[config.mk]
export PLATFORM = asap7
export DESIGN_NAME = key_scan_encoder
export DESIGN_NICKNAME = d
export VERILOG_FILES = /design/src/rtl/key_scan_encoder_pkg.sv /design/src/rtl/key_debounce_cell.sv /design/src/rtl/key_scan_encoder.sv
export SDC_FILE = /design/constraint.sdc
export NUM_CORES = 1
export LEC_CHECK = 0
export ABC_AREA = 1
export BUFFER_PORTS_ARGS = -buffer_cell BUFx2_ASAP7_75t_R
export CAP_MARGIN = 15
export CORE_MARGIN = 1
export CORE_UTILIZATION = 56
export CORNER = WC
export CTS_CLUSTER_SIZE = 8
export DETAILED_ROUTE_END_ITERATION = 7
export PLACE_DENSITY = 0.88
export SLEW_MARGIN = 10
export SYNTH_ARGS = -nofsm -noshare
export SYNTH_HDL_FRONTEND = slang
export SYNTH_SLANG_ARGS = --single-unit
[constraint.sdc]
# times in ps, capacitances in fF
create_clock -name clk -period 440 [get_ports clk]
set_clock_uncertainty 5 [all_clocks]
set_input_delay 88 -clock clk [delete_from_list [all_inputs] [get_ports clk]]
set_output_delay 88 -clock clk [all_outputs]
set_load 2 [all_outputs]
[src/rtl/key_scan_encoder_pkg.sv]
// Shared types and constants for the key scan encoder and its debounce cells.
package key_scan_encoder_pkg;

  localparam int unsigned NUM_LINES = 8;
  localparam int unsigned CODE_W    = 3;
  localparam int unsigned DEB_W     = 4;
  localparam int unsigned DIV_W     = 16;

  typedef logic [CODE_W-1:0] code_t;

  typedef enum logic {
    EV_IDLE = 1'b0,
    EV_FULL = 1'b1
  } ev_state_e;

  typedef struct packed {
    logic  valid;
    code_t code;
  } key_event_t;

  // Encodes a vector with at most one bit set; OR-merging is exact for one-hot inputs.
  function automatic code_t onehot_to_code(input logic [NUM_LINES-1:0] vec);
    code_t code;
    code = '0;
    for (int unsigned i = 0; i < NUM_LINES; i++) begin
      if (vec[i]) code = code | CODE_W'(i);
    end
    return code;
  endfunction

endpackage

[src/rtl/key_debounce_cell.sv]
// Debounce state for one key line; only updates on its own scan-slot sample.
module key_debounce_cell
  import key_scan_encoder_pkg::*;
#(
  parameter int unsigned DEB_CNT = 4
) (
  input  logic clk,
  input  logic rst_n,
  input  logic en,
  input  logic sample,
  output logic state_o,
  output logic rise_c
);

  localparam logic [DEB_W-1:0] CNT_LAST = DEB_W'(DEB_CNT - 1);

  logic [DEB_W-1:0] cnt_q, cnt_d;
  logic             state_q, state_d;

  always_ff @(posedge clk or negedge rst_n) begin
    if (!rst_n) begin
      cnt_q   <= '0;
      state_q <= 1'b0;
    end else begin
      cnt_q   <= cnt_d;
      state_q <= state_d;
    end
  end

  // A disagreeing sample that completes the run flips the state and clears the count together.
  always_comb begin
    cnt_d   = cnt_q;
    state_d = state_q;
    rise_c  = 1'b0;
    if (en) begin
      if (sample == state_q) begin
        cnt_d = '0;
      end else if (cnt_q == CNT_LAST) begin
        cnt_d   = '0;
        state_d = ~state_q;
        rise_c  = ~state_q;
      end else begin
        cnt_d = cnt_q + DEB_W'(1);
      end
    end
  end

  assign state_o = state_q;

endmodule

[src/rtl/key_scan_encoder.sv]
// Scans 8 key lines through the external decoder, debounces each, and reports new presses.
module key_scan_encoder
  import key_scan_encoder_pkg::*;
#(
  parameter int unsigned SCAN_DIV = 1000,
  parameter int unsigned DEB_CNT  = 4
) (
  input  logic                 clk,
  input  logic                 rst_n,
  output logic [CODE_W-1:0]    scanCode,
  input  logic                 senseIn,
  output logic [CODE_W-1:0]    keyCode,
  output logic                 keyValid,
  input  logic                 keyReady,
  output logic [NUM_LINES-1:0] keyHeld,
  output logic                 keyLost
);

  localparam logic [DIV_W-1:0] DIV_LAST = DIV_W'(SCAN_DIV - 1);

  logic [DIV_W-1:0]     div_q, div_d;
  code_t                scan_q, scan_d;
  logic [1:0]           sync_q, sync_d;
  logic                 sense_s;
  logic                 slot_end_c;
  logic [NUM_LINES-1:0] held_vec;
  logic [NUM_LINES-1:0] rise_vec;
  key_event_t           press_c;
  logic                 accept_c;

  ev_state_e            state_q, state_d;
  logic                 valid_q, valid_d;
  code_t                code_q, code_d;
  logic                 lost_q, lost_d;

  // Slot timing, scan counter and sense synchroniser.
  always_ff @(posedge clk or negedge rst_n) begin
    if (!rst_n) begin
      div_q  <= '0;
      scan_q <= '0;
      sync_q <= '0;
    end else begin
      div_q  <= div_d;
      scan_q <= scan_d;
      sync_q <= sync_d;
    end
  end

  always_comb begin
    slot_end_c = (div_q == DIV_LAST);
    div_d      = slot_end_c ? '0 : div_q + DIV_W'(1);
    scan_d     = slot_end_c ? scan_q + CODE_W'(1) : scan_q;
    sync_d     = {sync_q[0], senseIn};
    sense_s    = sync_q[1];
  end

  for (genvar i = 0; i < NUM_LINES; i++) begin : g_cell
    key_debounce_cell #(
      .DEB_CNT (DEB_CNT)
    ) u_cell (
      .clk     (clk),
      .rst_n   (rst_n),
      .en      (slot_end_c && (scan_q == CODE_W'(i))),
      .sample  (sense_s),
      .state_o (held_vec[i]),
      .rise_c  (rise_vec[i])
    );
  end

  // At most one cell is enabled per edge, so rise_vec is one-hot or zero.
  always_comb begin
    press_c.valid = |rise_vec;
    press_c.code  = onehot_to_code(rise_vec);
    accept_c      = valid_q & keyReady;
  end

  // Event slot: state register plus registered outputs.
  always_ff @(posedge clk or negedge rst_n) begin
    if (!rst_n) begin
      state_q <= EV_IDLE;
      valid_q <= 1'b0;
      code_q  <= '0;
      lost_q  <= 1'b0;
    end else begin
      state_q <= state_d;
      valid_q <= valid_d;
      code_q  <= code_d;
      lost_q  <= lost_d;
    end
  end

  always_comb begin
    state_d = state_q;
    case (state_q)
      EV_IDLE: if (press_c.valid) state_d = EV_FULL;
      EV_FULL: if (accept_c && !press_c.valid) state_d = EV_IDLE;
      default: state_d = EV_IDLE;
    endcase
  end

  // A press into a full, un-drained slot is dropped and flagged instead of overwriting.
  always_comb begin
    code_d  = code_q;
    lost_d  = 1'b0;
    valid_d = (state_d == EV_FULL);
    case (state_q)
      EV_IDLE: if (press_c.valid) code_d = press_c.code;
      EV_FULL: begin
        if (press_c.valid) begin
          if (accept_c) code_d = press_c.code;
          else          lost_d = 1'b1;
        end
      end
      default: code_d = code_q;
    endcase
  end

  assign scanCode = scan_q;
  assign keyCode  = code_q;
  assign keyValid = valid_q;
  assign keyLost  = lost_q;
  assign keyHeld  = held_vec;

endmodule

# After elaboration in Yosys (flattened, before gate mapping)
# Cells that the tools add are included.
[op_classes]
add_sub_neg = 10
eq_ne = 27
muxes = 58
bitwise = 18
n_reduce_logical = 21
[op_table]
columns = ["cell", "count"]
rows = [
  ["4-bit 2-to-1 mux", 16],
  ["4-bit by 1-bit adder with 4-bit output (second input constant)", 8],
  ["4-bit by 2-bit equality test with 1-bit output (second input constant)", 8],
  ["1-bit 2-to-1 mux", 30],
  ["3-bit AND reduction", 9],
  ["3-bit 2-to-1 mux", 7],
  ["1-bit NOT", 17],
  ["16-bit by 1-bit adder with 16-bit output (second input constant)", 1],
  ["16-bit by 10-bit equality test with 1-bit output (second input constant)", 1],
  ["16-bit 2-to-1 mux", 1],
  ["3-bit equality test (second input constant)", 4],
  ["1-bit logical AND", 9],
  ["1-bit equality test", 8],
  ["8-bit OR reduction", 1],
  ["3-bit by 2-bit equality test with 1-bit output (second input constant)", 2],
  ["2-bit inequality test (second input constant)", 3],
  ["3-bit one-hot mux with 2 select lines", 1],
  ["2-bit 2-to-1 mux", 2],
  ["3-bit by 1-bit adder with 3-bit output (second input constant)", 1],
  ["3-bit by 1-bit equality test with 1-bit output (second input constant)", 1],
  ["3-bit zero test", 1],
  ["1-bit one-hot mux with 2 select lines", 1],
  ["1-bit bitwise AND", 1],
  ["1-bit zero test", 1],
]
[word_totals]
reg_bits = 66
inputBits = 4
output_inout_bits = 16
word_cells = 156

# Logic depth before layout (Yosys ltp)
# Gate-level depths: netlist of the first run.
[logic_depth]
ltp_word = 14
depth_mapped = 12

# By module
# A second synthesis of the first run with hierarchy kept.
[hier_totals]
hier_cells = 494
hier_area_um2 = 67.287
[by_module_without_submodules]
columns = ["mod", "instances", "cells_per_inst", "area_each_um2"]
rows = [
  ["key_debounce_cell", 8, 40, 5.293],
  ["key_scan_encoder", 1, 174, 24.946],
]

# Least setup slack after synthesis of the first run
# OpenSTA, ideal clock, no wires.
[synth_timing]
kind = "register -> register"
startpoint = "register div_q[7]"
endpoint = "register code_q[0] (netlist: keyCode[0])"
t_arrival_ps = 424.9
t_required_ps = 399.2
setup_slack_ps = -25.8
stages_incl_launch_ff = 11
n_path_buf = 0
cell_sequence = "DFFASRHQNx1 > NOR2x2 > AND2x2 > NAND2x2 > NOR2x2 > NAND3x1 > NAND2x1 > NOR2x1 > AOI21x1 > NAND2x1 > NAND2x2"
[synth_between]
elab_chain_len = 13
[synth_lines]
columns = ["element", "line_no", "rtl"]
rows = [
  ["from (decl)", "key_scan_encoder.sv:21", "logic [DIV_W-1:0] div_q, div_d;"],
  ["from (signal assigned)", "key_scan_encoder.sv:43", "div_q <= div_d;"],
  ["16-bit by 10-bit equality test with 1-bit output (*)", "key_scan_encoder.sv:50", "slot_end_c = (div_q == DIV_LAST);"],
  ["1-bit logical AND", "key_scan_encoder.sv:63", ".en (slot_end_c && (scan_q == CODE_W'(i))),"],
  ["1-bit 2-to-1 mux", "key_debounce_cell.sv:35", "if (en) begin"],
  ["1-bit 2-to-1 mux", "key_scan_encoder_pkg.sv:26", "if (vec[i]) code = code | CODE_W'(i);"],
  ["2-bit 2-to-1 mux (2 in a row)", "key_scan_encoder_pkg.sv:26", ""],
  ["3-bit 2-to-1 mux (4 in a row)", "key_scan_encoder_pkg.sv:26", ""],
  ["3-bit 2-to-1 mux", "key_scan_encoder.sv:110", "if (accept_c) code_d = press_c.code;"],
  ["3-bit 2-to-1 mux", "key_scan_encoder.sv:109", "if (press_c.valid) begin"],
  ["3-bit one-hot mux with 2 select lines", "key_scan_encoder.sv:106", "case (state_q)"],
  ["to (signal assigned)", "key_scan_encoder.sv:87", "code_q <= code_d;"],
  ["to (decl)", "key_scan_encoder.sv:33", "code_t code_q, code_d;"],
]
# Every way passes the cells marked *; elsewhere a longest branch is shown, timed or not. The select of a mux whose other input is x is not followed.
# A chain may end at the register's enable or synchronous reset.

# Worst setup path in the final report of the first run
[layout_timing]
startpoint = "register div_q[4]"
endpoint = "register g_cell[3].u_cell.cnt_q[3]"
[layout_between]
elab_chain_len = 2
[layout_lines]
columns = ["element", "line_no", "rtl"]
rows = [
  ["16-bit by 10-bit equality test with 1-bit output", "key_scan_encoder.sv:50", ""],
  ["1-bit logical AND", "key_scan_encoder.sv:63", ""],
  ["to (signal assigned)", "key_debounce_cell.sv:25", "cnt_q <= cnt_d;"],
  ["to (decl)", "key_debounce_cell.sv:17", "logic [DEB_W-1:0] cnt_q, cnt_d;"],
]
# Every way passes these cells.

==> run metrics, run 1 <==
status finished with violations; failing checks setup timing; Setup Viol. Count Final 23; Final WS setup -32.68 ps; Warnings, synthesis 1; final hold vios 0; Clock Pin Slew Worst Setup and Hold Paths about 54 ps; static leakage roughly 1000 nW; Detail Placement HPWL 851.9 um; via count between 4000 and 5000; synth top area cells DFFASRHQNx1 (40%), NAND2x1 (6.8%), AND3x1 (6.3%), NOR2x1 (5.7%), INVx1 (4.7%); clk sinks 66; CTS H-tree lvls 3; TritonCTS clock tree done; # fillers 435; total grt overflow 0; vias in the first global route ~4400; DRT Pass-1 Iters 4; pre-CTS setup slack -36.36 ps; actual slew at the worst max-slew pin 173.9 ps; Final #Nets roughly 650; Cell Rows 38; Pwr Density roughly 2400 nW/um^2; wirelength, routed approximately 1300 um; Routed wire per std cell roughly 1.7 um; IO buf count 19; Yosys cell types 32; antenna cell count 0; Worst Path Required 503 ps; VDD IR max around 0.0013 V; Die X 12.58 um; Syn Std Cell Area 62.71 sq um; final cycle utilization of the critical path 107.4%; CP Capture Type flop; min Tclk post-route between 400 and 500 ps; Setup crit start kind flop; DRT antenna net count 0; largest net degree at the start of global routing 35; Post-Route Setup TNS -367.0 ps; HP Class input pin to async pin; CTS max path bufs 2; Final Max Slew Viols 0; Vias/cell about 6.4; Boundary Pins 20; Die Height 12.58 um; kind of critical path flop to flop; global-route wire length before repair 1976 um; GPL Wtd Cong between 0.5 and 0.6; DRT iter0 DRCs 74; Clock Latency Late Sink just under 100 ps; commonest non-fill, non-tap cell in the layout BUFx2; Max Cap Violations 0; CTS Buf Count 9; fraction of layout cells with a size suffix above 1 between 30% and 40%; core area 108.0 sq um; Yosys top cell area share about two fifths; Slew headroom 45.66%; register area share after synthesis around two fifths; Syn Inst Count between 400 and 500; crit-path max FO 5; Global Route Usage Sum about a tenth; initial cell density of the core around three fifths; most frequent cells in the layout BUFx2 (106), INVx1 (66), DFFASRHQNx1 (66), TIEHIx1 (66), NAND2x1 (47); RSZ-0062 raised after global routing yes; Fmax approximately 2.1 GHz; die area roughly 160 sq um; DR DRC count 0; mean post-synth cell area 0.1360 sq um; P&R area growth vs syn 26.85%; leading area contributor after synthesis DFFASRHQNx1; Seq cells post-synth 66; Root Buffer BUFx2; WP data arrival roughly 540 ps
-- through the flow --
stage | area (sq um) | power, mW | util (%) | hold WS (ps) | cells
5_1_grt | 79.55 | 0.1997 | 73.63 | 17.77 | 723
3_3_place_gp | 74.56 | 0.09340 | 69.01 | 63.13 | 689
6_report | 79.55 | 0.1941 | 73.63 | 19.32 | 723
3_5_place_dp | 74.56 | 0.09348 | 69.01 | 65.20 | 689
2_1_floorplan | 65.58 | 0.08898 | - | 54.75 | 526
4_1_cts | 78.40 | 0.1937 | 72.56 | 2.287 | 719
-- sequential cells by signal, indices dropped and copies added (netlist names) --
signal / flops
g_cell.u_cell.cnt_q: 32
div_q: 16
g_cell.u_cell.state_o: 8
keyCode: 3
scanCode: 3
sync_q: 2
keyLost: 1
keyValid: 1
-- area by class of cell --
cell class / count / area [sq um] / share of cell area (%)
Clock buffer: 14 / 1.618 / 2.034
Clock inverter: 2 / 0.1604 / 0.2016
Inverter: 80 / 3.878 / 4.875
Multi-Input combinational cell: 297 / 33.75 / 42.43
Sequential cell: 66 / 25.02 / 31.45
Tap cell: 76 / 2.216 / 2.786
Tie cell: 66 / 2.887 / 3.629
Timing Repair Buffer: 122 / 10.02 / 12.59
-- kinds of logic (layout without fill, tap and decap cells) --
group,count (synthesis),after routing,synth area share [%]
AOI/OAI and AO/OA,77,77,13.93
xor gates and xnor gates,25,25,6.417
buffers and inverters,99,218,8.510
DFF,66,66,39.90
other,1,66,0.06975
and+or+nand+nor,193,195,31.18
-- path summary, 6_finish.rpt --
kind                                                  end  startpoint  slack (ps)  cells after the start
worst max-delay path            g_cell[3].u_cell.cnt_q[3]    div_q[4]         -33                     12
worst min-delay path            g_cell[4].u_cell.cnt_q[1]       rst_n          19                      2
worst max register to register  g_cell[3].u_cell.cnt_q[3]    div_q[4]         -33                     12
worst min register to register                  sync_q[1]   sync_q[0]          63                      1
max in group asynchronous                         keyLost       rst_n         275                      3
min in group clk                                sync_q[0]     senseIn          30                      3
-- cell usage after synthesis --
library cell / count
AO21x1: 18
AO22x1: 6
NAND2x2: 8
NOR3x2: 3
INVx3: 1
AND2x2: 14
BUFx2: 15
OAI21x1: 18
NAND3x1: 8
DFFASRHQNx1: 66
OA211x2: 6
OA21x2: 15
XNOR2x2: 10
AOI21x1: 5
AND4x1: 4
OAI22x1: 4
INVx2: 10
AOI211x1: 5
TIEHIx1: 1
NOR2x1: 41
BUFx12f: 1
INVx4: 1
NOR3x1: 5
AND3x1: 45
XOR2x2: 14
NOR2x2: 9
BUFx3: 3
NAND2x1: 49
OR4x1: 4
OR3x1: 3
XNOR2x1: 1
INVx1: 68
-- routing by layer --
metal,wire (um),track usage [%],vias to the layer above
M5,21,1.985,0
M2,393,19.63,2570
M6,0,0,0
M1,-,-,1758
M3,714,21.45,307
M4,128,1.849,26
M7,0,0,-
-- report_power, final --
group | leakage, nW | switching, mW | internal (mW)
registers | 124 | 0.000253 | 0.0781
clock network | 30.3 | 0.0507 | 0.0520
logic | 851 | 0.00896 | 0.00316
total | 1010 | 0.0599 | 0.133
-- timing repair --
action,in CTS,in global routing
endpoints found under the hold margin,4,1
gates resized for setup,26,22
setup endpoints to repair,24,44
setup buffers,9,4
cloned,3,1
hold buffers,2,1
pin swaps,17,21
-- worst max-delay path, cell delays in order, from the launching register on --
cell	delay [ps]
DFFASRHQNx1	108
BUFx3	42
INVx3	15
NOR2x2	16
NAND2x2	20
NOR2x2	21
NAND2x2	27
BUFx6f	41
NOR2x2	23
NAND2x1	26
NOR2x1	21
XNOR2x2	45
OA21x2	31
(Power assumes the default switching activity.)
==> run 2: changes to the inputs <==
- CELL_PAD_IN_SITES_DETAIL_PLACEMENT: not set -> 0
- CELL_PAD_IN_SITES_GLOBAL_PLACEMENT: not set -> 2
- CORE_UTILIZATION: 56 -> 38
==> run 2 against run 1 <==
  * The flow still finishes with violations (setup timing)
  * Register-to-register slack improved by 13 ps
  * Wire length decreased by 10%
  * Sequential share of layout area up 0.41 points
  * Total power rose by 4.8%
  * Final cell count rose by 0.55%
  * Clock-buffer cell count up 1
  * Worst setup slack improved by 13 ps
  * Die area increased by 39%
  * Clock power grew 9%
  * Utilization shrank 25 points
  * Combinational power fell by 4%
  * Sequential cell count unchanged
==> run metrics, run 2 (synthesis gave the netlist of run 1 again) <==
status finished with violations; failing checks setup timing; vias in the first global route ~4200; DR DRC count 0; most used cell, CP NOR2x1; register area roughly 25 sq um; TritonCTS clock tree done; area occupied by multi-input gates 33.65 sq um; CTS Buf Count 9; Final #Nets ~630; Pwr Density roughly 2600 nW/um^2; RSZ-0062 raised after global routing yes; core area between 150 and 200 sq um; # fillers about 860; DRT Pass-1 Iters 3; antenna cell count 0; Max Cap Violations 0; clk sinks between 60 and 70; fraction of layout cells with a size suffix above 1 36.49%; Clock Latency Late Sink slightly above 90 ps; Non-Filler Instances about 730; Final WS setup -19.60 ps; via count between 4000 and 5000; CP Capture Type flop; IO buf count 19; Root Buffer BUFx4; most frequent cells in the layout BUFx2 (93), INVx1 (66), DFFASRHQNx1 (66), TIEHIx1 (66), NAND2x1 (47); CP peak stage delay between 90 and 100 ps; WP data arrival about 520 ps; die area 220.4 sq um; largest net degree at the start of global routing 37; initial cell density of the core between 30% and 40%; crit-path max FO 7; min Tclk post-route 459.6 ps; Boundary Pins 20; Routed wire per std cell approximately 1.6 um; Worst Path Required around 500 ps; global-route wire length before repair about 1900 um; Clock Pin Slew Worst Setup and Hold Paths 33 ps; Vias/cell 6.089; final hold vios 0; Post-Route Setup TNS -209.6 ps; Critical Path, Cell by Cell BUFx3 -> NOR2x2 -> NAND2x1 -> NOR2x1 -> NAND2x2 -> BUFx6f -> NOR2x1 -> AND3x1 -> XOR2x2 -> AND2x2; Die X roughly 15 um; HP Class input pin to async pin; commonest non-fill, non-tap cell in the layout BUFx2; pre-CTS setup slack -38.33 ps; wirelength, routed ~1100 um; worst reg2reg path depth 10; Die Height 14.85 um; Detail Placement HPWL about 860 um; kind of critical path flop to flop; total grt overflow 0; slowest cell on the critical path DFFASRHQNx1; max FFs per register 32; DRT antenna net count 0; Setup Viol. Count Final 21; Fmax roughly 2.2 GHz; most flop-heavy register g_cell.u_cell.cnt_q; Inst Count DP 700; Slew headroom 44.95%; Setup crit start kind flop; P&R area growth vs syn 25.20%; final core occ between 40% and 50%; CTS H-tree lvls 3; GPL Wtd Cong roughly 0.57; actual slew at the worst max-slew pin between 150 and 200 ps; VDD IR max 0.001156 V; Global Route Usage Sum under 10%; Final Max Slew Viols 0; total power draw 0.2034 mW; CTS max path bufs 2; DRT iter0 DRCs between 70 and 80; static leakage ~940 nW; final cycle utilization of the critical path 104.5%; Cell Rows 47
run 2: cell types whose count changed in the layout (fill, tap and decap cells not counted), moves of 4 or more:
cell | previous run | this run
INVx4 | 5 | 1
BUFx2 | 106 | 93
BUFx4 | 0 | 9
BUFx6f | 13 | 5
INVx2 | 8 | 12
run 2: final timing paths:
| kind | from | end | slack [ps] |
|---|---|---|---|
| worst max-delay path | div_q[1] | g_cell[0].u_cell.cnt_q[3] | -20 |
| worst min-delay path | rst_n | g_cell[6].u_cell.cnt_q[0] | 12 |
| worst max register to register | div_q[1] | g_cell[0].u_cell.cnt_q[3] | -20 |
| worst min register to register | sync_q[0] | sync_q[1] | 60 |
| max in group asynchronous | rst_n | g_cell[0].u_cell.cnt_q[3] | 280 |
| min in group clk | senseIn | sync_q[0] | 14 |
run 2: metrics by stage:
| stage | area, sq um | hold slack, ps |
|---|---|---|
| 2_1_floorplan | 65.58 | 54.75 |
| 3_3_place_gp | 74.37 | 63.27 |
| 3_5_place_dp | 74.37 | 64.45 |
| 4_1_cts | 77.33 | 10.71 |
| 5_1_grt | 78.51 | 5.885 |
| 6_report | 78.51 | 12.37 |
run 2: repair_timing:
action	CTS	global route
gates resized for setup	11	11
hold buffers	1	0
endpoints found under the setup margin	24	54
setup buffers	3	6
cloned	2	0
endpoints found under the hold margin	1	0
pin swaps	16	16
run 2: critical path, delay by kind of cell (launching register included):
family / cells / cell delay [ps]
xor+xnor: 1 / 48
buf+inv: 2 / 83
flops: 1 / 99
simple gates: 7 / 190
run 2: per-layer routing:
layer	track usage [%]	routed length (um)	up-vias	part of all wire, %
M1	-	-	1727	-
M5	2.128	24	0	2.1
M3	12.99	565	162	50
M7	0	0	-	0
M2	15.12	468	2515	41
M4	1.921	71	23	6.3
M6	0	0	0	0
run 2: layout make-up:
type,instances,area share [%]
flip-flops and latches,66,31.87
inverters,80,4.773
multi-input cells,297,42.86
repair buffers,109,10.84
clock buffers,15,2.488
well taps,94,3.491
tie cells,66,3.677
run 2: report_power, final:
group	leakage (nW)	switching, mW	internal, mW	total (mW)
Sequential	124	0.000270	0.0786	0.0790
Clock	35.1	0.0474	0.0645	0.112
Combinational	785	0.00882	0.00294	0.0125
==> run 3: changes to the inputs <==
- ABC_AREA: 1 -> not set
- PLACE_DENSITY: 0.88 -> 0.87
- SKIP_CTS_REPAIR_TIMING: not set -> 1
==> run 3 against run 2 <==
  * The flow still finishes with violations (setup timing)
  * Critical path depth down 3
  * Clock power down 4%
  * Fmax down 9.0%
  * First-iteration DRC count up 18%
  * Worst setup slack worse by 46 ps
  * Synthesized cell count down 10%
  * Synthesized area down 7.3%
  * Global-route usage up 0.20 points
  * Hold slack worse by 3.1 ps
  * Total power down 1.5%
  * Critical path type unchanged
  * Highest routed layer unchanged
==> run metrics, run 3 <==
Worst Path Required 498 ps; Die Height 14.37 um; DR DRC count 0; WP buf/inv 1; wirelength, routed roughly 1100 um; Yosys top cell area share ~43%; WP data arrival approximately 560 ps; # fillers just under 800; Warnings, synthesis 1; core area approximately 150 sq um; global-route wire length before repair roughly 1800 um; kind of critical path flop to flop; Final #Nets between 500 and 600; CP peak stage delay between 90 and 100 ps; largest net degree at the start of global routing 38; Die X 14.37 um; Global Route Usage Sum approximately 6.8%; Clock Pin Slew Worst Setup and Hold Paths roughly 33 ps; CTS max path bufs 2; via count about 4300; Post-synth ARST share 100.0%; prevailing post-synth register cell DFFASRHQNx1; P&R area growth vs syn 28.22%; slowest cell on the critical path DFFASRHQNx1; crit-path max FO 4; most frequent cells in the layout BUFx2 (85), DFFASRHQNx1 (66), TIEHIx1 (66), INVx1 (41); VDD IR max 0.001388 V; most numerous cell in the Yosys netlist DFFASRHQNx1; Post-Route Setup TNS -1931 ps; status finished with violations; Critical Path, Cell by Cell OR4x1 -> BUFx3 -> OR5x2 -> OR3x1 -> OR3x1 -> XOR2x2 -> AND2x2; Root Buffer BUFx4; DRT iter0 DRCs between 80 and 90; CP Capture Type flop; Seq cells post-synth between 60 and 70; register area share after synthesis a little over two fifths; static leakage about 940 nW; die area roughly 210 sq um; antenna cell count 0; Vias/cell approximately 6.3; Max Cap Violations 0; final hold vios 0; DRT antenna net count 0; Clock Latency Late Sink 92 ps; CTS H-tree lvls 3; mean post-synth cell area between 0.1 and 0.15 sq um; Syn Inst Count 415; Inst Count DP ~660; Yosys cell types 34; Fmax ~2.0 GHz; Clock power frac between 50% and 60%; kind of cell adding the most delay to the critical path simple AND/OR/NAND/NOR gates; CTS Buf Count 9; Pwr Density approximately 2700 nW/um^2; Cell Rows 45; Int Power 0.1407 mW; Net Sw Frac between 20 and 30%; TritonCTS clock tree done; clk sinks 66; Syn Std Cell Area approximately 58 sq um; most used cell, CP OR3x1; commonest non-fill, non-tap cell in the layout BUFx2; max FFs per register 32; fraction of layout cells with a size suffix above 1 between 30% and 40%; leading area contributor after synthesis DFFASRHQNx1; list of most frequent post-synthesis cells DFFASRHQNx1 (66), INVx1 (43), OR3x1 (36), NAND2x1 (35), AO21x1 (30); actual slew at the worst max-slew pin approximately 190 ps; Slew headroom 42.07%; Final Max Slew Viols 0; RSZ-0062 raised after global routing yes; vias in the first global route slightly below 4000; P_sw 0.05873 mW; Boundary Pins 20; final cycle utilization of the critical path 114.8%; failing checks setup timing; CP Depth 7; IO buf count 19; initial cell density of the core approximately 40%; Setup crit start kind flop; Setup Viol. Count Final between 50 and 60; Comb power frac between 6 and 7%; GPL Wtd Cong roughly 0.55; synth top area cells DFFASRHQNx1 (43%), OR3x1 (5.4%), NAND2x1 (5.3%), AO21x1 (4.5%), XOR2x2 (4.1%); Routed wire per std cell between 1.5 and 2 um; total grt overflow 0; worst reg2reg path depth 7; DRT Pass-1 Iters 2; worst hold margin 9.241 ps; most flop-heavy register g_cell.u_cell.cnt_q; Flop pwr share between 40% and 50%; Detail Placement HPWL approximately 860 um; min Tclk post-route 505.2 ps; HP Class input pin to async pin; Final WS setup -65.15 ps; Non-Filler Instances just under 700
run 3: cell count changes in the layout (fill, tap and decap cells not counted), sizes merged, moves of 7 or more:
cell / previous run / this run
INV: 80 / 46
OR3: 3 / 37
NOR2: 52 / 20
AND3: 45 / 16
NAND2: 57 / 35
AND2: 14 / 26
AO21: 18 / 30
OR5: 0 / 10
BUF: 124 / 133
NAND3: 8 / 0
AND5: 0 / 7
run 3: power groups by stage:
stage / Sequential (mW) / Combinational, mW / Clock, mW
3_5_place_dp: 0.0826 / 0.0128 / 0
4_1_cts: 0.0803 / 0.0128 / 0.109
3_3_place_gp: 0.0826 / 0.0128 / 0
2_1_floorplan: 0.0825 / 0.00820 / 0
6_report: 0.0803 / 0.0131 / 0.107
5_1_grt: 0.0802 / 0.0141 / 0.114
run 3: worst reg2reg max path, stage delays in order (launching register included):
cell	delay [ps]
DFFASRHQNx1	99
OR4x1	73
BUFx3	37
OR5x2	80
OR3x1	56
OR3x1	48
XOR2x2	50
AND2x2	29
run 3: final timing paths:
path / endpoint / slack (ps) / startpoint
worst max-delay path: g_cell[5].u_cell.cnt_q[0] / -65 / div_q[7]
worst min-delay path: g_cell[3].u_cell.cnt_q[1] / 9 / rst_n
worst max register to register: g_cell[5].u_cell.cnt_q[0] / -65 / div_q[7]
worst min register to register: sync_q[1] / 65 / sync_q[0]
max in group asynchronous: div_q[15] / 289 / rst_n
min in group clk: sync_q[0] / 14 / senseIn
run 3: per-layer routing:
| layer | vias to the layer above | GRT usage [%] | wire length [um] |
|---|---|---|---|
| M7 | - | 0 | 0 |
| M6 | 0 | 0 | 0 |
| M5 | 0 | 2.321 | 24 |
| M4 | 20 | 1.599 | 66 |
| M3 | 146 | 12.82 | 557 |
| M2 | 2465 | 16.47 | 495 |
| M1 | 1707 | - | - |
run 3: per-stage QoR:
stage / power [mW] / util (%) / cell area (sq um) / setup WS [ps]
floorplan: 0.09073 / - / 61.22 / -88.48
global placement: 0.09538 / 47.01 / 70.32 / -58.16
detailed placement: 0.09542 / 47.01 / 70.32 / -61.86
CTS: 0.2024 / 48.27 / 72.21 / -66.88
global route: 0.2087 / 49.81 / 74.52 / -75.91
finish: 0.2004 / 49.81 / 74.52 / -65.15
run 3: cell type report:
class	count	area, sq um	area share, %
Multi-Input combinational cell	284	30.22	40.56
Sequential cell	66	25.02	33.57
Timing Repair Buffer	120	9.958	13.36
Tie cell	66	2.887	3.874
Tap cell	90	2.624	3.522
Inverter	43	1.910	2.563
Clock buffer	13	1.677	2.250
Clock inverter	3	0.2187	0.2935
run 3: kinds of logic after synthesis:
family	synth area share, %
DFF	43.05
AOI/OAI and AO/OA	15.25
and+or+nand+nor	29.63
buffers and inverters	6.197
xor gates and xnor gates	5.795
other	0.07526
